[src/rtl/fp_to_fixed_if.sv]
// Stream bundle for the float-to-fixed converter: an input channel carrying IEEE-754 words
// and an output channel carrying the fixed-point result with its saturation/NaN flags.
interface fp_to_fixed_if #(
  parameter int OUT_W = 32
);
  logic             in_valid;
  logic             in_ready;
  logic [31:0]      ieee_in;
  logic             out_valid;
  logic             out_ready;
  logic [OUT_W-1:0] fixed_out;
  logic             sat;
  logic             nan;

  modport master (
    output in_valid, ieee_in, out_ready,
    input  in_ready, out_valid, fixed_out, sat, nan
  );

  modport slave (
    input  in_valid, ieee_in, out_ready,
    output in_ready, out_valid, fixed_out, sat, nan
  );
endinterface

[src/rtl/fp_to_fixed.sv]
// IEEE-754 single precision to two's-complement Q(INT_W).(FRAC_W) converter.
// Three valid/ready stages (unpack, shift, sign/saturate) sustain one word per cycle.
module fp_to_fixed #(
  parameter int INT_W  = 16,
  parameter int FRAC_W = 16
) (
  input  logic          clk,
  input  logic          rst,
  fp_to_fixed_if.slave  bus
);

  localparam int OUT_W = INT_W + FRAC_W;

  localparam logic [1:0] KIND_ZERO = 2'b00;
  localparam logic [1:0] KIND_NORM = 2'b01;
  localparam logic [1:0] KIND_INF  = 2'b10;
  localparam logic [1:0] KIND_NAN  = 2'b11;

  // Left shift applied to the 24-bit significand is e - 150 + FRAC_W.
  localparam logic signed [9:0] SH_OFF = 10'(FRAC_W - 150);
  // At this shift or beyond the significand's top bit lands at or above bit OUT_W.
  localparam logic signed [9:0] OVF_SH = 10'(OUT_W - 23);

  localparam logic [OUT_W-1:0] MAX_POS = {1'b0, {(OUT_W-1){1'b1}}};
  localparam logic [OUT_W-1:0] MIN_NEG = {1'b1, {(OUT_W-1){1'b0}}};

  function automatic logic [OUT_W-1:0] negate(input logic [OUT_W-1:0] val);
    return (~val) + {{(OUT_W-1){1'b0}}, 1'b1};
  endfunction

  logic             en1_s;
  logic             en2_s;
  logic             en3_s;

  logic             v1_r;
  logic             sign1_r;
  logic [1:0]       kind1_r;
  logic [7:0]       exp1_r;
  logic [23:0]      man1_r;
  logic [1:0]       kind1_s;

  logic             v2_r;
  logic             sign2_r;
  logic [1:0]       kind2_r;
  logic [OUT_W-1:0] mag2_r;
  logic             ovf2_r;
  logic signed [9:0] sh_s;
  logic signed [9:0] rsh_s;
  logic [OUT_W-1:0] mag_s;
  logic             ovf_s;

  logic             v3_r;
  logic [OUT_W-1:0] fixed_r;
  logic             sat_r;
  logic             nan_r;
  logic [OUT_W-1:0] fixed_s;
  logic             sat_s;
  logic             nan_s;

  // Stage load enables: a stage loads when empty or when its content moves on.
  always_comb begin
    en3_s = ~v3_r | bus.out_ready;
    en2_s = ~v2_r | en3_s;
    en1_s = ~v1_r | en2_s;
  end

  assign bus.in_ready  = en1_s;
  assign bus.out_valid = v3_r;
  assign bus.fixed_out = fixed_r;
  assign bus.sat       = sat_r;
  assign bus.nan       = nan_r;

  // S1 classification of the incoming word.
  always_comb begin
    kind1_s = KIND_NORM;
    if (bus.ieee_in[30:23] == 8'd0) begin
      kind1_s = KIND_ZERO;
    end else if (bus.ieee_in[30:23] == 8'hFF) begin
      kind1_s = (bus.ieee_in[22:0] != 23'd0) ? KIND_NAN : KIND_INF;
    end else begin
      kind1_s = KIND_NORM;
    end
  end

  // S1 register: unpacked sign, exponent, significand with hidden one.
  always_ff @(posedge clk) begin
    if (!rst) begin
      v1_r    <= 1'b0;
      sign1_r <= 1'b0;
      kind1_r <= KIND_ZERO;
      exp1_r  <= 8'd0;
      man1_r  <= 24'd0;
    end else if (en1_s) begin
      v1_r <= bus.in_valid;
      if (bus.in_valid) begin
        sign1_r <= bus.ieee_in[31];
        kind1_r <= kind1_s;
        exp1_r  <= bus.ieee_in[30:23];
        man1_r  <= {1'b1, bus.ieee_in[22:0]};
      end
    end
  end

  // S2 magnitude alignment; right shifts truncate toward zero.
  always_comb begin
    sh_s  = $signed({2'b00, exp1_r}) + SH_OFF;
    rsh_s = 10'sd0 - sh_s;
    mag_s = {OUT_W{1'b0}};
    ovf_s = 1'b0;
    if (kind1_r != KIND_NORM) begin
      mag_s = {OUT_W{1'b0}};
    end else if (sh_s >= OVF_SH) begin
      ovf_s = 1'b1;
    end else if (!sh_s[9]) begin
      mag_s = {{(OUT_W-24){1'b0}}, man1_r} << sh_s[6:0];
    end else if (rsh_s >= 10'sd24) begin
      mag_s = {OUT_W{1'b0}};
    end else begin
      mag_s = {{(OUT_W-24){1'b0}}, man1_r >> rsh_s[4:0]};
    end
  end

  // S2 register: aligned magnitude plus overflow marker.
  always_ff @(posedge clk) begin
    if (!rst) begin
      v2_r    <= 1'b0;
      sign2_r <= 1'b0;
      kind2_r <= KIND_ZERO;
      mag2_r  <= {OUT_W{1'b0}};
      ovf2_r  <= 1'b0;
    end else if (en2_s) begin
      v2_r <= v1_r;
      if (v1_r) begin
        sign2_r <= sign1_r;
        kind2_r <= kind1_r;
        mag2_r  <= mag_s;
        ovf2_r  <= ovf_s;
      end
    end
  end

  // S3 sign application and clamping; -2^(OUT_W-1) is representable exactly.
  always_comb begin
    fixed_s = {OUT_W{1'b0}};
    sat_s   = 1'b0;
    nan_s   = 1'b0;
    case (kind2_r)
      KIND_NAN: begin
        nan_s = 1'b1;
      end
      KIND_INF: begin
        fixed_s = sign2_r ? MIN_NEG : MAX_POS;
        sat_s   = 1'b1;
      end
      KIND_NORM: begin
        if (!sign2_r) begin
          if (ovf2_r || mag2_r[OUT_W-1]) begin
            fixed_s = MAX_POS;
            sat_s   = 1'b1;
          end else begin
            fixed_s = mag2_r;
          end
        end else begin
          if (ovf2_r || (mag2_r > MIN_NEG)) begin
            fixed_s = MIN_NEG;
            sat_s   = 1'b1;
          end else begin
            fixed_s = negate(mag2_r);
          end
        end
      end
      default: begin
        fixed_s = {OUT_W{1'b0}};
      end
    endcase
  end

  // S3 output register; holds while the consumer stalls.
  always_ff @(posedge clk) begin
    if (!rst) begin
      v3_r    <= 1'b0;
      fixed_r <= {OUT_W{1'b0}};
      sat_r   <= 1'b0;
      nan_r   <= 1'b0;
    end else if (en3_s) begin
      v3_r <= v2_r;
      if (v2_r) begin
        fixed_r <= fixed_s;
        sat_r   <= sat_s;
        nan_r   <= nan_s;
      end
    end
  end

endmodule
[src/flat_wrapper.sv]
// flat-port wrapper written by rule: the top's interface ports become plain ports
module fp_to_fixed_flat 
#(
  parameter int INT_W  = 16,
  parameter int FRAC_W = 16
)
  (clk, rst, bus_in_valid, bus_ieee_in, bus_out_ready, bus_in_ready, bus_out_valid, bus_fixed_out, bus_sat, bus_nan);
  fp_to_fixed_if bus_i ();
  input  logic clk;
  input  logic rst;
  input wire logic [$bits(bus_i.in_valid)-1:0] bus_in_valid;
  input wire logic [$bits(bus_i.ieee_in)-1:0] bus_ieee_in;
  input wire logic [$bits(bus_i.out_ready)-1:0] bus_out_ready;
  output wire logic [$bits(bus_i.in_ready)-1:0] bus_in_ready;
  output wire logic [$bits(bus_i.out_valid)-1:0] bus_out_valid;
  output wire logic [$bits(bus_i.fixed_out)-1:0] bus_fixed_out;
  output wire logic [$bits(bus_i.sat)-1:0] bus_sat;
  output wire logic [$bits(bus_i.nan)-1:0] bus_nan;
  assign bus_i.in_valid = bus_in_valid;
  assign bus_i.ieee_in = bus_ieee_in;
  assign bus_i.out_ready = bus_out_ready;
  assign bus_in_ready = bus_i.in_ready;
  assign bus_out_valid = bus_i.out_valid;
  assign bus_fixed_out = bus_i.fixed_out;
  assign bus_sat = bus_i.sat;
  assign bus_nan = bus_i.nan;
  fp_to_fixed #(.INT_W(INT_W), .FRAC_W(FRAC_W)) u_core (.clk(clk), .rst(rst), .bus(bus_i));
endmodule
[config.mk]
export PLATFORM = ihp-sg13g2
export DESIGN_NAME = fp_to_fixed_flat
export DESIGN_NICKNAME = d
export VERILOG_FILES = /design/src/rtl/fp_to_fixed_if.sv /design/src/rtl/fp_to_fixed.sv /design/src/flat_wrapper.sv
export SDC_FILE = /design/constraint.sdc
export NUM_CORES = 1
export LEC_CHECK = 0
export BUFFER_PORTS_ARGS = -buffer_cell sg13g2_buf_2
export CORE_AREA = 18 18 180 183
export DETAILED_ROUTE_END_ITERATION = 6
export DIE_AREA = 0 0 198 201
export GPL_TIMING_DRIVEN = 0
export HOLD_SLACK_MARGIN = 0.15
export PLACE_DENSITY_LB_ADDON = 0.08
export SLEW_MARGIN = 20
export SYNTH_ARGS = -nofsm -noshare
export SYNTH_HDL_FRONTEND = slang
export SYNTH_SLANG_ARGS = --single-unit
[constraint.sdc]
create_clock -name clk -period 2.1 [get_ports clk]
set_input_delay 0 -clock clk [delete_from_list [all_inputs] [get_ports clk]]
set_output_delay 0 -clock clk [all_outputs]
set_load 0.05 [all_outputs]
[ihp-sg13g2_excerpts/config.mk]
# From ihp-sg13g2/config.mk (excerpt)
# The design's config.mk overrides what is set with ?=.
export DONT_USE_CELLS += \
sg13g2_lgcp_1 \
sg13g2_sighold \
sg13g2_slgcp_1 \
sg13g2_dfrbp_2
export MIN_ROUTING_LAYER    ?= Metal2
export MAX_ROUTING_LAYER    ?= Metal5
[ihp-sg13g2_excerpts/tech.lef]
# From ihp-sg13g2/lef/sg13g2_tech.lef (excerpt)
LAYER Metal1
  TYPE ROUTING ;
  DIRECTION HORIZONTAL ;
  PITCH 0.42 ;
  WIDTH 0.16 ;
END Metal1
LAYER Metal2
  TYPE ROUTING ;
  DIRECTION VERTICAL ;
  PITCH 0.48 ;
  WIDTH 0.20 ;
END Metal2
LAYER Metal3
  TYPE ROUTING ;
  DIRECTION HORIZONTAL ;
  PITCH 0.42 ;
  WIDTH 0.20 ;
END Metal3
LAYER Metal4
  TYPE ROUTING ;
  DIRECTION VERTICAL ;
  PITCH 0.48 ;
  WIDTH 0.20 ;
END Metal4
LAYER Metal5
  TYPE ROUTING ;
  DIRECTION HORIZONTAL ;
  PITCH 0.42 ;
  WIDTH 0.20 ;
END Metal5
# From ihp-sg13g2/lef/sg13g2_stdcell.lef (excerpt)
SITE CoreSite
  CLASS CORE ;
  SIZE 0.48 BY 3.78 ;
END CoreSite
[ihp-sg13g2_excerpts/setRC.tcl]
# From ihp-sg13g2/setRC.tcl (excerpt)
# Resistance in kohm and capacitance in pF, per um of wire. Final timing uses extracted values instead.
set_layer_rc -layer Metal2 -resistance 2.53519E-03 -capacitance 1.69121E-04
set_layer_rc -layer Metal3 -resistance 1.54329E-03 -capacitance 1.82832E-04
set_layer_rc -layer Metal4 -resistance 6.31424E-04 -capacitance 1.66454E-04
set_layer_rc -layer Metal5 -resistance 6.84051E-04 -capacitance 8.57431E-05
set_wire_rc -signal -resistance 2.07259E-03 -capacitance 1.73072E-04
set_wire_rc -clock -resistance 2.48603E-03 -capacitance 1.44812E-04
[ihp-sg13g2_excerpts/cells.lib]
/* Parts of the Liberty data used for synthesis and timing (excerpt, values as in the source).
   Cells: for some kinds of gate, the type with the most instances after synthesis of the first run.
   It also covers part of the worst setup path after synthesis of the first run. Delay tables are
   given for some arcs of that path, cut to the rows and columns near its slews and loads.
   Everything else is left out. */
/* ihp-sg13g2/lib/sg13g2_stdcell_typ_1p20V_25C.lib */
library (sg13g2_stdcell_typ_1p20V_25C) {
  delay_model : table_lookup;
  capacitive_load_unit (1,pf);
  leakage_power_unit : "1pW";
  time_unit : "1ns";
  voltage_unit : "1V";
  input_threshold_pct_fall : 50;
  input_threshold_pct_rise : 50;
  nom_temperature : 25;
  nom_voltage : 1.2;
  output_threshold_pct_fall : 50;
  output_threshold_pct_rise : 50;
  slew_lower_threshold_pct_fall : 20;
  slew_lower_threshold_pct_rise : 20;
  slew_upper_threshold_pct_fall : 80;
  slew_upper_threshold_pct_rise : 80;
  operating_conditions (sg13g2_stdcell_typ_1p20V_25C) {
    process : 1;
    temperature : 25;
    voltage : 1.2;
  }
  lu_table_template (TIMING_DELAY_7x7ds1) {
    variable_1 : input_net_transition;
    variable_2 : total_output_net_capacitance;
  }
  cell (sg13g2_a21oi_1) {
    area : 9.072;
    cell_leakage_power : 114.477;
    pin (Y) {
      direction : "output";
      function : "!((A1*A2)+B1)";
      timing () {
        related_pin : "A2";
        timing_sense : negative_unate;
        timing_type : combinational;
        cell_rise (TIMING_DELAY_7x7ds1) {
          index_1 ("0.0186, 0.0966");
          index_2 ("0.001, 0.0234");
          values ( \
            "0.0549455, 0.186451", \
            "0.0831245, 0.219637" \
          );
        }
      }
    }
    pin (A1) {
      direction : "input";
      capacitance : 0.00301392;
    }
    pin (A2) {
      direction : "input";
      capacitance : 0.00304949;
    }
    pin (B1) {
      direction : "input";
      capacitance : 0.00287829;
    }
  }
  cell (sg13g2_buf_1) {
    area : 7.2576;
    cell_leakage_power : 110.317;
    pin (X) {
      direction : "output";
      function : "A";
    }
    pin (A) {
      direction : "input";
      capacitance : 0.00226339;
    }
  }
  cell (sg13g2_buf_4) {
    area : 14.5152;
    pin (X) {
      direction : "output";
      function : "A";
      timing () {
        related_pin : "A";
        timing_sense : positive_unate;
        timing_type : combinational;
        cell_rise (TIMING_DELAY_7x7ds1) {
          index_1 ("0.0186, 0.0966, 0.174");
          index_2 ("0.001, 0.0936");
          values ( \
            "0.0708627, 0.146472", \
            "0.112562, 0.189354", \
            "0.142069, 0.221334" \
          );
        }
      }
    }
    pin (A) {
      direction : "input";
      capacitance : 0.00370215;
    }
  }
  cell (sg13g2_dfrbpq_1) {
    area : 48.9888;
    cell_leakage_power : 510.516;
    pin (Q) {
      direction : "output";
      function : "IQ";
    }
    pin (CLK) {
      direction : "input";
      capacitance : 0.00276968;
    }
    pin (D) {
      direction : "input";
      capacitance : 0.00141962;
    }
    pin (RESET_B) {
      direction : "input";
      capacitance : 0.00508666;
    }
    ff (IQ,IQN) {
      clear : "RESET_B'";
      clocked_on : "CLK";
      next_state : "D";
    }
  }
  cell (sg13g2_mux2_1) {
    area : 18.144;
    cell_leakage_power : 246.339;
    pin (X) {
      direction : "output";
      function : "(!S*A0)+(S*A1)";
    }
    pin (A0) {
      direction : "input";
      capacitance : 0.00278055;
    }
    pin (A1) {
      direction : "input";
      capacitance : 0.00288461;
    }
    pin (S) {
      direction : "input";
      capacitance : 0.00505031;
    }
  }
  cell (sg13g2_nand2_1) {
    area : 7.2576;
    cell_leakage_power : 81.2456;
    pin (Y) {
      direction : "output";
      function : "!(A*B)";
    }
    pin (A) {
      direction : "input";
      capacitance : 0.00288593;
    }
    pin (B) {
      direction : "input";
      capacitance : 0.00297812;
    }
  }
  cell (sg13g2_nand4_1) {
    area : 10.8864;
    pin (Y) {
      direction : "output";
      function : "!(A*B*C*D)";
      timing () {
        related_pin : "A";
        timing_sense : negative_unate;
        timing_type : combinational;
        cell_fall (TIMING_DELAY_7x7ds1) {
          index_1 ("0.0186, 0.0966, 0.174");
          index_2 ("0.001, 0.0234, 0.039");
          values ( \
            "0.0571422, 0.23621, 0.358715", \
            "0.0832838, 0.269501, 0.392465", \
            "0.101703, 0.302745, 0.426483" \
          );
        }
      }
    }
    pin (A) {
      direction : "input";
      capacitance : 0.00287103;
    }
    pin (B) {
      direction : "input";
      capacitance : 0.00301034;
    }
    pin (C) {
      direction : "input";
      capacitance : 0.00302907;
    }
    pin (D) {
      direction : "input";
      capacitance : 0.00299934;
    }
  }
  cell (sg13g2_nor4_1) {
    area : 10.8864;
    pin (Y) {
      direction : "output";
      function : "!(A+B+C+D)";
      timing () {
        related_pin : "A";
        timing_sense : negative_unate;
        timing_type : combinational;
        cell_rise (TIMING_DELAY_7x7ds1) {
          index_1 ("0.0186, 0.0966, 0.174");
          index_2 ("0.001, 0.0234, 0.039");
          values ( \
            "0.11587, 0.382602, 0.56597", \
            "0.141161, 0.408673, 0.592505", \
            "0.158012, 0.427982, 0.612178" \
          );
        }
      }
    }
    pin (A) {
      direction : "input";
      capacitance : 0.00298675;
    }
    pin (B) {
      direction : "input";
      capacitance : 0.003003;
    }
    pin (C) {
      direction : "input";
      capacitance : 0.00297233;
    }
    pin (D) {
      direction : "input";
      capacitance : 0.00283259;
    }
  }
  cell (sg13g2_o21ai_1) {
    area : 9.072;
    pin (Y) {
      direction : "output";
      function : "!((A1+A2)*B1)";
      timing () {
        related_pin : "A2";
        timing_sense : negative_unate;
        timing_type : combinational;
        cell_rise (TIMING_DELAY_7x7ds1) {
          index_1 ("0.0186, 0.0966, 0.174");
          index_2 ("0.001, 0.0234");
          values ( \
            "0.0584838, 0.216364", \
            "0.0878974, 0.251992", \
            "0.108542, 0.286795" \
          );
        }
      }
    }
    pin (A1) {
      direction : "input";
      capacitance : 0.00337155;
    }
    pin (A2) {
      direction : "input";
      capacitance : 0.0033406;
    }
    pin (B1) {
      direction : "input";
      capacitance : 0.00320963;
    }
  }
  cell (sg13g2_or4_1) {
    area : 14.5152;
    pin (X) {
      direction : "output";
      function : "(A+B+C+D)";
      timing () {
        related_pin : "B";
        timing_sense : positive_unate;
        timing_type : combinational;
        cell_fall (TIMING_DELAY_7x7ds1) {
          index_1 ("0.0966, 0.174, 0.3294");
          index_2 ("0.001, 0.0234, 0.039");
          values ( \
            "0.207851, 0.294941, 0.336359", \
            "0.227657, 0.315357, 0.35701", \
            "0.258387, 0.349032, 0.391333" \
          );
        }
      }
    }
    pin (A) {
      direction : "input";
      capacitance : 0.00258785;
    }
    pin (B) {
      direction : "input";
      capacitance : 0.00249715;
    }
    pin (C) {
      direction : "input";
      capacitance : 0.00246439;
    }
    pin (D) {
      direction : "input";
      capacitance : 0.00238229;
    }
  }
}
# Use of the excerpt's cells after synthesis of the first run

Instances and area:

| cell type        | count | area of all instances (sq um) |
|---|---|---|
| buf_1            | 109   | 791.1 |
| dfrbpq_1         | 108   | 5290.8 |
| a21oi_1          | 108   | 979.8 |
| mux2_1           | 107   | 1941.4 |
| nand2_1          | 101   | 733.0 |
| o21ai_1          | 96    | 870.9 |
| nor4_1           | 17    | 185.1 |
| nand4_1          | 13    | 141.5 |
| or4_1            | 4     | 58.1 |
| buf_4            | 3     | 43.5 |
| other types (25) | 463   | 4857.3 |
| total            | 1129  | 15892.4 |

# Worst setup path after synthesis of the first run, arc by arc

No wires, ideal clock.

Path kind: reg-to-reg
Launch clock arrival: 0.0000 ns

Arcs:

| cell type | timing arc | transitions  | input slew (ns) | load (pF) | arc delay (ns) |
|---|---|---|---|---|---|
| dfrbpq_1  | CLK to Q   | rise to fall | 0.0000          | 0.0084    | 0.1635 |
| buf_8     | A to X     | fall to fall | 0.0358          | 0.0211    | 0.0783 |
| nor4_1    | A to Y     | fall to rise | 0.0241          | 0.0113    | 0.2408 |
| nand2_2   | A to Y     | rise to fall | 0.2495          | 0.0178    | 0.1287 |
| or4_1     | B to X     | fall to fall | 0.1004          | 0.0036    | 0.2187 |
| buf_4     | A to X     | fall to fall | 0.0443          | 0.0281    | 0.0937 |
| or4_1     | C to X     | fall to fall | 0.0368          | 0.0036    | 0.1821 |
| buf_4     | A to X     | fall to fall | 0.0440          | 0.0122    | 0.0824 |
| o21ai_1   | A2 to Y    | fall to rise | 0.0254          | 0.0039    | 0.0813 |
| buf_4     | A to X     | rise to rise | 0.0765          | 0.0205    | 0.1180 |
| nand4_1   | A to Y     | rise to fall | 0.0398          | 0.0030    | 0.0804 |
| a21oi_1   | A2 to Y    | fall to rise | 0.0758          | 0.0014    | 0.0781 |

Arrival: 1.5459 ns
Required time: 1.9757 ns
Setup slack: 0.4298 ns

==> metrics.csv, run 1 <==
metric,value,unit
status,"complete, but fails checks",
violations,fanout limit,
r2r-end,u_core.mag2_r[21],
final_common_cell,buf_1,
tns,0,ns
finalCritPeriodShare,0.972,
clk_pin_slew,0.03,ns
track_usage,0.145,
wire_per_inst,29.7,microns
power_frac_seq,0.515,
insertion_delay,0.31,ns
die_w,198,microns
hpwl,34.3,mm
combPwrFrac,0.176,
syn2layout_area_growth,23.4,%
die_h,201,microns
holdCritPathClass,in2reg,
synth.distinct_cells,35,
cp_max_fo,8,
gp_congestion,0.543,
p_per_area,288,mW/mm^2
switching_share,0.214,
syn_avg_cell_area,14.1,sq um
worst-path-buf-inv,8,
critPathArrivalTime,2.21,ns
fp.dieArea,0.0398,sq mm
tightest_slew,0.433,ns
cp-startpoint,u_core.exp1_r[1],
grt_pass1_vias,9532,
critPathKind,reg2reg,
max_stage_delay,0.17,ns
p_leak,530,nW
grt_setup_unrepaired,true,
p_int,4.44,mW
htreeDepth,4,
antenna_found_initial,0,
drcViolationCount,0,
min_from,bus_ieee_in[20],
drive_above_1_share,0.101,
cts_tree,built,
final_cell_mix,"buf_1, dfrbpq_1, tiehi",
cp_slowest_cell,dfrbpq_1,
period_needed,2.04,ns
via_per_inst,6.81,
power.switching,1.21,mW
rows,43,
clock-sinks,108,
clkPwrFrac,0.309,
p_total,5.65,mW
crit_chain,buf_1 -> buf_2 -> buf_4 -> buf_2 -> buf_4 -> buf_2 -> buf_4 -> nor2b_2 -> o21ai_1 -> a21oi_1 -> nor4_2 -> buf_2 -> mux2_1 -> nand2b_1 -> a21oi_1,
cpMostUsedCell,buf_2,
num_vias,9970,
placed_cell_area,0.0179,sq mm
yosys_register_bits,108,
irDropWorstVdd,6.62,mV
setup_viol,0,
ys.flop_type,dfrbpq_1,
start_util,0.605,
end_kind,flip-flop,
numPortBuffers,69,
hold_violations,0,
grt_pass1_wl,65.7,mm
crit_path_start_kind,flip-flop,
drv_fanout,1,
synth_warnings,1,
taps,0,
post-route-util,0.746,
regToRegSetupSlack,0.06,ns
io_pins,72,
worstPathRequired,2.27,ns
grt.overflow.total,0,
synth-seq-area-share,0.333,
maxCapViolations,0,
hold_end,u_core.man1_r[20],
fin_area,0.0196,sq mm
nFillCells,1263,
worstReg2RegStart,u_core.exp1_r[1],
antenna_cells,0,
grt_max_degree,17,
totalWireLength,43.5,mm
drtPass1Iterations,5,
syn_inst,1129,
r2r_cells,15,
relSlewSlack,0.827,
drv_slew,0,
synth_area,0.0159,sq mm
cts_buffers,17,
hold-path-cell-count,4,
clockRootBuffer,buf_8,
cts_buffer_depth,2,
crit_family,buffers and inverters,
ant_nets,0,
drtIter0Drc,1003,
timing.fmax,0.490,GHz
placeableCoreArea,0.0263,sq mm
nets,1497,
fin_worst_skew,0.0130,ns
worst-path-stages,15,
logic make-up after synthesis:
family,count (synthesis),share of synthesized area
AOI/OAI and AO/OA,288,0.182
xor gates and xnor gates,14,0.0128
buffers and inverters,164,0.0779
DFF,108,0.333
and+or+nand+nor,434,0.241
muxes,120,0.153
other,1,0.000457
flip-flops by register name, summed over array words and instances, names as in the netlist:
name	cells
u_core.bus.fixed_out	32
u_core.bus.nan	1
u_core.bus.out_valid	1
u_core.bus.sat	1
u_core.exp1_r	8
u_core.kind1_r	2
u_core.kind2_r	2
u_core.mag2_r	32
u_core.man1_r	24
u_core.ovf2_r	1
u_core.sign1_r	1
u_core.sign2_r	1
u_core.v1_r	1
u_core.v2_r	1
cell usage after synthesis, types with 2 or more instances:
cell type | instances | share of area
o21ai_1 | 96 | 0.055
nand3_1 | 68 | 0.039
nor2b_1 | 18 | 0.010
nor2_1 | 83 | 0.038
nand4_1 | 13 | 0.0089
xor2_1 | 2 | 0.0018
or2_1 | 12 | 0.0069
buf_8 | 4 | 0.0059
a21oi_1 | 108 | 0.062
dfrbpq_1 | 108 | 0.33
a221oi_1 | 30 | 0.027
buf_2 | 13 | 0.0074
buf_4 | 3 | 0.0027
or4_1 | 4 | 0.0037
nor3_1 | 27 | 0.015
xnor2_1 | 12 | 0.011
nor4_2 | 2 | 0.0027
nand2b_1 | 32 | 0.018
buf_1 | 109 | 0.050
and2_1 | 26 | 0.015
mux4_1 | 13 | 0.031
nand2_2 | 2 | 0.0014
nand2_1 | 101 | 0.046
a21o_1 | 9 | 0.0072
nor3_2 | 4 | 0.0041
inv_1 | 35 | 0.012
and3_1 | 10 | 0.0080
nand3b_1 | 6 | 0.0048
or3_1 | 7 | 0.0056
nor4_1 | 17 | 0.012
a22oi_1 | 45 | 0.031
mux2_1 | 107 | 0.12
worst reg2reg max path, delay by kind of cell, from the launching register on:
family,cells,stage delay (ns)
buffers and inverters,8,1.06
multiplexers,1,0.13
flip-flops,1,0.17
AND/OR/NAND/NOR,3,0.34
AO/OA/AOI/OAI,3,0.21
power by group through the flow:
stage          combinational, mW  clock, mW  sequential, mW
6_report                   0.993       1.75            2.91
5_1_grt                     1.06       1.85            2.91
4_1_cts                    0.950       1.78            2.91
3_5_place_dp               0.890          0            2.93
3_3_place_gp               0.840          0            2.93
2_1_floorplan              0.560          0            2.99
worst max-delay path by stage:
stage,endpoint,slack (ns)
after detailed placement,u_core.mag2_r[21],-0.38
after global placement,u_core.mag2_r[21],0.11
after floorplan,u_core.bus.fixed_out[13],0.43
final,u_core.mag2_r[21],0.06
after global routing,u_core.bus.fixed_out[2],-0.01
after CTS,u_core.mag2_r[12],0.02
stage by stage:
stage               worst slack [ns]  hold WS (ns)  std cells
floorplan                      0.430         0.109       1236
global placement               0.115         0.184       1305
detailed placement            -0.376         0.187       1389
CTS                           0.0231         0.231       1460
global route                -0.00990         0.250       1463
finish                        0.0579         0.260       1463
metal layers:
metal | share of wire | vias up | track usage | wire length [microns]
Metal1 | - | 4667 | - | -
Metal2 | 0.46 | 4567 | 0.379 | 20200
Metal3 | 0.39 | 717 | 0.199 | 17100
Metal4 | 0.14 | 19 | 0.0266 | 6070
Metal5 | 0.0034 | - | 0 | 146
timing repair:
action,in CTS,in global routing
cloned,0,0
hold buffers,44,0
endpoints found under the setup margin,31,36
gates resized for setup,12,27
setup buffers,6,2
pin swaps,5,2
endpoints found under the hold margin,45,0
area by class of cell:
class / count / area, sq um / share of cell area
plain buffers: 129 / 1050 / 0.0536
clock buffers: 17 / 749 / 0.0382
clock inverters: 4 / 21.8 / 0.00111
inverters: 35 / 192 / 0.00980
multi-input cells: 856 / 9420 / 0.480
flip-flops and latches: 108 / 5290 / 0.270
tie cells: 108 / 784 / 0.0400
repair buffers: 206 / 2100 / 0.107
No activity file was read; power rests on OpenSTA's default activity.
==> run 2: changes to the inputs <==
--- a/config.mk
+++ b/config.mk
@@ -11,7 +11,10 @@
 export DIE_AREA = 0 0 198 201
 export GPL_TIMING_DRIVEN = 0
 export HOLD_SLACK_MARGIN = 0.15
+export MAX_ROUTING_LAYER = Metal4
 export PLACE_DENSITY_LB_ADDON = 0.08
+export SETUP_SLACK_MARGIN = 0.4
+export SKIP_CTS_REPAIR_TIMING = 1
 export SLEW_MARGIN = 20
 export SYNTH_ARGS = -nofsm -noshare
 export SYNTH_HDL_FRONTEND = slang
==> run 2 against run 1 <==
  * The run still ends with fanout limit unresolved
  * Maximum frequency rose by 7.4%
  * Setup slack improved by 0.14 ns
  * Clock power barely moved
  * Critical path type unchanged
==> metrics.csv, run 2 (synthesized netlist as in run 1, its figures left out) <==
metric,value,unit,change
maxCapViolations,0,,unchanged
cp-startpoint,u_core.mag2_r[1],,
grt.overflow.total,0,,unchanged
die_h,201,microns,unchanged
num_vias,10670,,+7.0%
grt_pass1_wl,64.0,mm,-2.6%
worstReg2RegStart,u_core.mag2_r[1],,
worst-path-stages,12,,-3
drv_slew,0,,unchanged
insertion_delay,0.31,ns,about the same
start_util,0.605,,unchanged
nFillCells,1090,,-14%
die_w,198,microns,unchanged
worstPathRequired,2.27,ns,about the same
period_needed,1.90,ns,-0.141 ns
clockRootBuffer,buf_8,,
end_kind,flip-flop,,
final_common_cell,buf_1,,
violations,fanout limit,,
tightest_slew,0.477,ns,+0.0446 ns
wire_per_inst,30.7,microns,+3.3%
ant_nets,0,,unchanged
via_per_inst,6.89,,+1.1%
worst-path-buf-inv,5,,-3
cp_max_fo,7,,-1
fp.dieArea,0.0398,sq mm,unchanged
regToRegSetupSlack,0.20,ns,+0.14 ns
r2r_cells,12,,-3
cpMostUsedCell,buf_8,,
final_cell_mix,"buf_1, buf_2, tiehi",,
io_pins,72,,unchanged
post-route-util,0.806,,+0.0602
cts_buffer_depth,2,,unchanged
p_leak,482,nW,-9.1%
critPathKind,reg2reg,,
htreeDepth,4,,unchanged
drive_above_1_share,0.158,,+0.0565
drv_fanout,1,,unchanged
grt_max_degree,17,,unchanged
crit_family,simple AND/OR/NAND/NOR gates,,
taps,0,,unchanged
drcViolationCount,0,,unchanged
crit_chain,buf_8 -> nor4_2 -> nand2_2 -> buf_8 -> or4_1 -> buf_8 -> or4_1 -> buf_8 -> o21ai_1 -> buf_4 -> nand4_1 -> a21oi_1,,
fin_worst_skew,0.00959,ns,-0.00342 ns
gp_congestion,0.683,,+26%
hold_violations,0,,unchanged
status,"complete, but fails checks",,
grt_setup_unrepaired,true,,
p_per_area,275,mW/mm^2,-4.6%
clk_pin_slew,0.03,ns,about the same
setup_viol,0,,unchanged
antenna_found_initial,0,,unchanged
drtIter0Drc,1300,,+30%
totalWireLength,47.5,mm,+9.3%
cts_tree,built,,
relSlewSlack,0.810,,-0.0178
clock-sinks,108,,unchanged
cts_buffers,17,,unchanged
timing.fmax,0.526,GHz,+7.4%
holdCritPathClass,in2reg,,
cp_slowest_cell,nor4_2,,
track_usage,0.196,,+0.0512
crit_path_start_kind,flip-flop,,
irDropWorstVdd,6.05,mV,-8.6%
finalCritPeriodShare,0.905,,-0.0673
r2r-end,u_core.bus.fixed_out[13],,
antenna_cells,0,,unchanged
syn2layout_area_growth,33.4,%,
p_total,5.82,mW,+3.1%
numPortBuffers,69,,unchanged
hpwl,34.3,mm,unchanged
nets,1582,,+5.7%
crit_path_end,u_core.bus.fixed_out[13],,
placeableCoreArea,0.0263,sq mm,unchanged
grt_pass1_vias,9371,,-1.7%
critPathArrivalTime,2.07,ns,-0.14 ns
drtPass1Iterations,5,,unchanged
rows,43,,unchanged
max_stage_delay,0.25,ns,+0.08 ns
==> run 2: cell count changes in the layout (fill, tap and decap cells not counted), sizes merged <==
cell         before  now
buf             308  396
dlygate4sd3      44   41
==> run 2: tightest hold or removal path, delay by kind of cell <==
kind	cells	cell delay [ns]
compound gates	1	0.05
buf+inv	2	0.44
simple gates	1	0.04
==> run 2: layout make-up <==
type	instances	area, sq um	area share
Inverter	35	200	0.00942
Sequential cell	108	5290	0.250
Clock inverter	4	21.8	0.00103
Multi-Input combinational cell	856	9590	0.452
Clock buffer	17	749	0.0354
Tie cell	108	784	0.0370
Buffer	129	1330	0.0627
Timing Repair Buffer	291	3230	0.152
==> run 2: per-stage QoR <==
stage	setup TNS (ns)	hold slack (ns)	setup WS (ns)	cell area [sq um]	std cells
3_3_place_gp	0	0.184	0.115	17300	1305
4_1_cts	-5.07	-0.143	-0.451	18700	1410
5_1_grt	0	0.241	0.107	21200	1548
6_report	0	0.248	0.199	21200	1548
2_1_floorplan	0	0.109	0.430	16700	1236
3_5_place_dp	-4.53	0.187	-0.376	17900	1389
==> run 2: worst min-delay path by stage <==
stage	start	endpoint	slack, ns	cells past startpoint
after floorplan	bus_ieee_in[10]	u_core.man1_r[10]	0.11	2
after global placement	bus_ieee_in[16]	u_core.man1_r[16]	0.18	3
after detailed placement	bus_ieee_in[21]	u_core.man1_r[21]	0.19	3
after CTS	bus_ieee_in[21]	u_core.man1_r[21]	-0.14	3
after global routing	bus_ieee_in[21]	u_core.man1_r[21]	0.24	4
final	bus_ieee_in[21]	u_core.man1_r[21]	0.25	4
==> run 2: power by group <==
group | internal, mW | switching (mW)
logic | 0.518 | 0.634
clock network | 1.15 | 0.615
registers | 2.88 | 0.0285
total | 4.55 | 1.28
==> run 2: routing by layer <==
| metal | track usage | vias up | wire [microns] |
|---|---|---|---|
| Metal1 | - | 4844 | - |
| Metal2 | 0.361 | 4879 | 21800 |
| Metal3 | 0.201 | 947 | 18300 |
| Metal4 | 0.0244 | 0 | 7450 |
| Metal5 | - | - | 0 |
==> run 3: changes to the inputs <==
--- a/config.mk
+++ b/config.mk
@@ -5,10 +5,10 @@
 export SDC_FILE = /design/constraint.sdc
 export NUM_CORES = 1
 export LEC_CHECK = 0
-export BUFFER_PORTS_ARGS = -buffer_cell sg13g2_buf_2
-export CORE_AREA = 18 18 180 183
+export BUFFER_PORTS_ARGS = -buffer_cell sg13g2_buf_4
+export CORE_AREA = 18 18 163 202
 export DETAILED_ROUTE_END_ITERATION = 6
-export DIE_AREA = 0 0 198 201
+export DIE_AREA = 0 0 181 220
 export GPL_TIMING_DRIVEN = 0
 export HOLD_SLACK_MARGIN = 0.15
 export MAX_ROUTING_LAYER = Metal4
==> run 3 against run 2 <==
  * The flow still finishes with violations (fanout limit)
  * Maximum frequency up 3.1%
  * Routed wire length decreased by 0.46%
  * Critical path type unchanged
  * Non-clock buffer count is 25 lower
  * Critical endpoint unchanged
  * Die area about the same
  * Largest power group unchanged
  * Total power up 0.77%
  * Final area up 0.97%
  * Clock power hardly changed
  * Cell count fell by 1.6%
  * Clock skew decreased by 0.0029 ns
  * Register-to-register slack improved by 0.06 ns
==> metrics.csv, run 3 (synthesized netlist as in run 1, its figures left out) <==
metric,value,unit,change
status,"complete, but fails checks",,
violations,fanout limit,,
dp.cells,1390,,+0.072%
p_leak,479,nW,-0.66%
track_usage,0.198,,+0.00172
worst-path-buf-inv,5,,unchanged
clock-sinks,108,,unchanged
die_h,220,microns,+9.5%
nets,1557,,-1.6%
maxCapViolations,0,,unchanged
fin_area,0.0214,sq mm,+0.97%
drtIter0Drc,1300,,unchanged
htreeDepth,4,,unchanged
drv_fanout,1,,unchanged
insertion_delay,0.30,ns,about the same
clk_pin_slew,0.03,ns,about the same
layoutNonFillerInstCount,1523,,-1.6%
hold_violations,0,,unchanged
grt_max_degree,17,,unchanged
grt_pass1_vias,9232,,-1.5%
num_vias,10659,,-0.10%
tightest_slew,0.421,ns,-0.0560 ns
rows,48,,+12%
antenna_found_initial,0,,unchanged
holdCritPathClass,in2reg,,
taps,0,,unchanged
cts_buffers,17,,unchanged
cp_max_fo,8,,+1
crit_path_start_kind,flip-flop,,
start_util,0.606,,+0.00180
p_per_area,274,mW/mm^2,-0.19%
ant_nets,0,,unchanged
period_needed,1.84,ns,-0.0565 ns
cpMostUsedCell,buf_8,,
critPathKind,reg2reg,,
grt.overflow.total,0,,unchanged
critPathArrivalTime,2.02,ns,-0.05 ns
crit_chain,buf_8 -> nor4_2 -> nand2_2 -> buf_8 -> or4_1 -> buf_8 -> or4_1 -> buf_8 -> o21ai_1 -> buf_4 -> nand4_1 -> a21oi_1,,
final_cell_mix,"buf_1, tiehi, dfrbpq_1",,
relSlewSlack,0.832,,+0.0223
irDropWorstVdd,27.5,mV,+360%
drtPass1Iterations,6,,+1
drv_slew,0,,unchanged
syn2layout_area_growth,34.7,%,
die_w,181,microns,-8.6%
io_pins,72,,unchanged
grt_setup_unrepaired,true,,
timing.final.ws_setup,0.256,ns,+0.0565 ns
p_total,5.87,mW,+0.77%
pre_cts_slack,-0.378,ns,-0.00136 ns
cts_tree,built,,
wire_per_inst,31.1,microns,+1.2%
drive_above_1_share,0.165,,+0.00718
grt_pass1_wl,64.0,mm,about the same
numPortBuffers,69,,unchanged
drcViolationCount,0,,unchanged
cts_buffer_depth,2,,unchanged
worstPathRequired,2.27,ns,about the same
end_kind,flip-flop,,
crit_family,simple AND/OR/NAND/NOR gates,,
clockRootBuffer,buf_8,,
placeableCoreArea,0.0262,sq mm,-0.30%
setup_viol,0,,unchanged
placed_cell_area,0.0183,sq mm,+2.1%
via_per_inst,7.00,,+1.5%
fp.dieArea,0.0398,sq mm,about the same
hpwl,35.1,mm,+2.3%
totalWireLength,47.3,mm,-0.46%
cp_slowest_cell,nor4_2,,
final_common_cell,buf_1,,
finalCritPeriodShare,0.878,,-0.0269
max_stage_delay,0.24,ns,about the same
gp_congestion,0.767,,+12%
timing.fmax,0.542,GHz,+3.1%
fin_worst_skew,0.00665,ns,-0.00294 ns
antenna_cells,0,,unchanged
[run 3: cell types whose count changed in the layout (fill, tap and decap cells not counted), sizes merged]
cell,change
buf,-26
dlygate4sd3,+1
[run 3: area by class of cell]
type | count | area, sq um
fill | 1032 | 4810
tie | 108 | 784
multi-input combinational | 856 | 9630
inverter | 35 | 198
buffer | 129 | 1330
clock buffer | 17 | 749
timing repair buffer | 266 | 3390
clock inverter | 4 | 21.8
sequential | 108 | 5300
[run 3: path summary, 6_finish.rpt]
kind,cells after the start,slack (ns),from,end
min,4,0.26,bus_ieee_in[17],u_core.man1_r[17]
min reg2reg,2,0.30,u_core.bus.nan,u_core.bus.nan
max reg2reg,12,0.26,u_core.mag2_r[1],u_core.bus.fixed_out[13]
max,12,0.26,u_core.mag2_r[1],u_core.bus.fixed_out[13]
[run 3: tightest hold or removal path, cell delays in order]
cell and delay, ns:
dlygate4sd3_1 0.36, buf_4 0.08, nand3_1 0.03, a21oi_1 0.05
[run 3: per-layer routing]
layer,up-vias,wire (microns),GRT usage
Metal1,4806,-,-
Metal3,999,16500,0.173
Metal2,4854,21400,0.376
Metal4,0,9330,0.0520
Metal5,-,0,-
[run 3: metrics by stage]
| stage | hold slack (ns) | utilization | TNS [ns] |
|---|---|---|---|
| after detailed placement | 0.182 | 0.698 | -7.25 |
| after floorplan | 0.109 | - | 0 |
| final | 0.261 | 0.816 | 0 |
| after global placement | 0.179 | 0.674 | 0 |
| after global routing | 0.250 | 0.816 | 0 |
| after CTS | -0.145 | 0.727 | -8.27 |
[run 3: report_power, final]
group          total (mW)  internal (mW)  switching, mW
logic                1.19          0.549          0.638
registers            2.91           2.88         0.0295
clock network        1.77           1.15          0.625
total                5.87           4.58           1.29
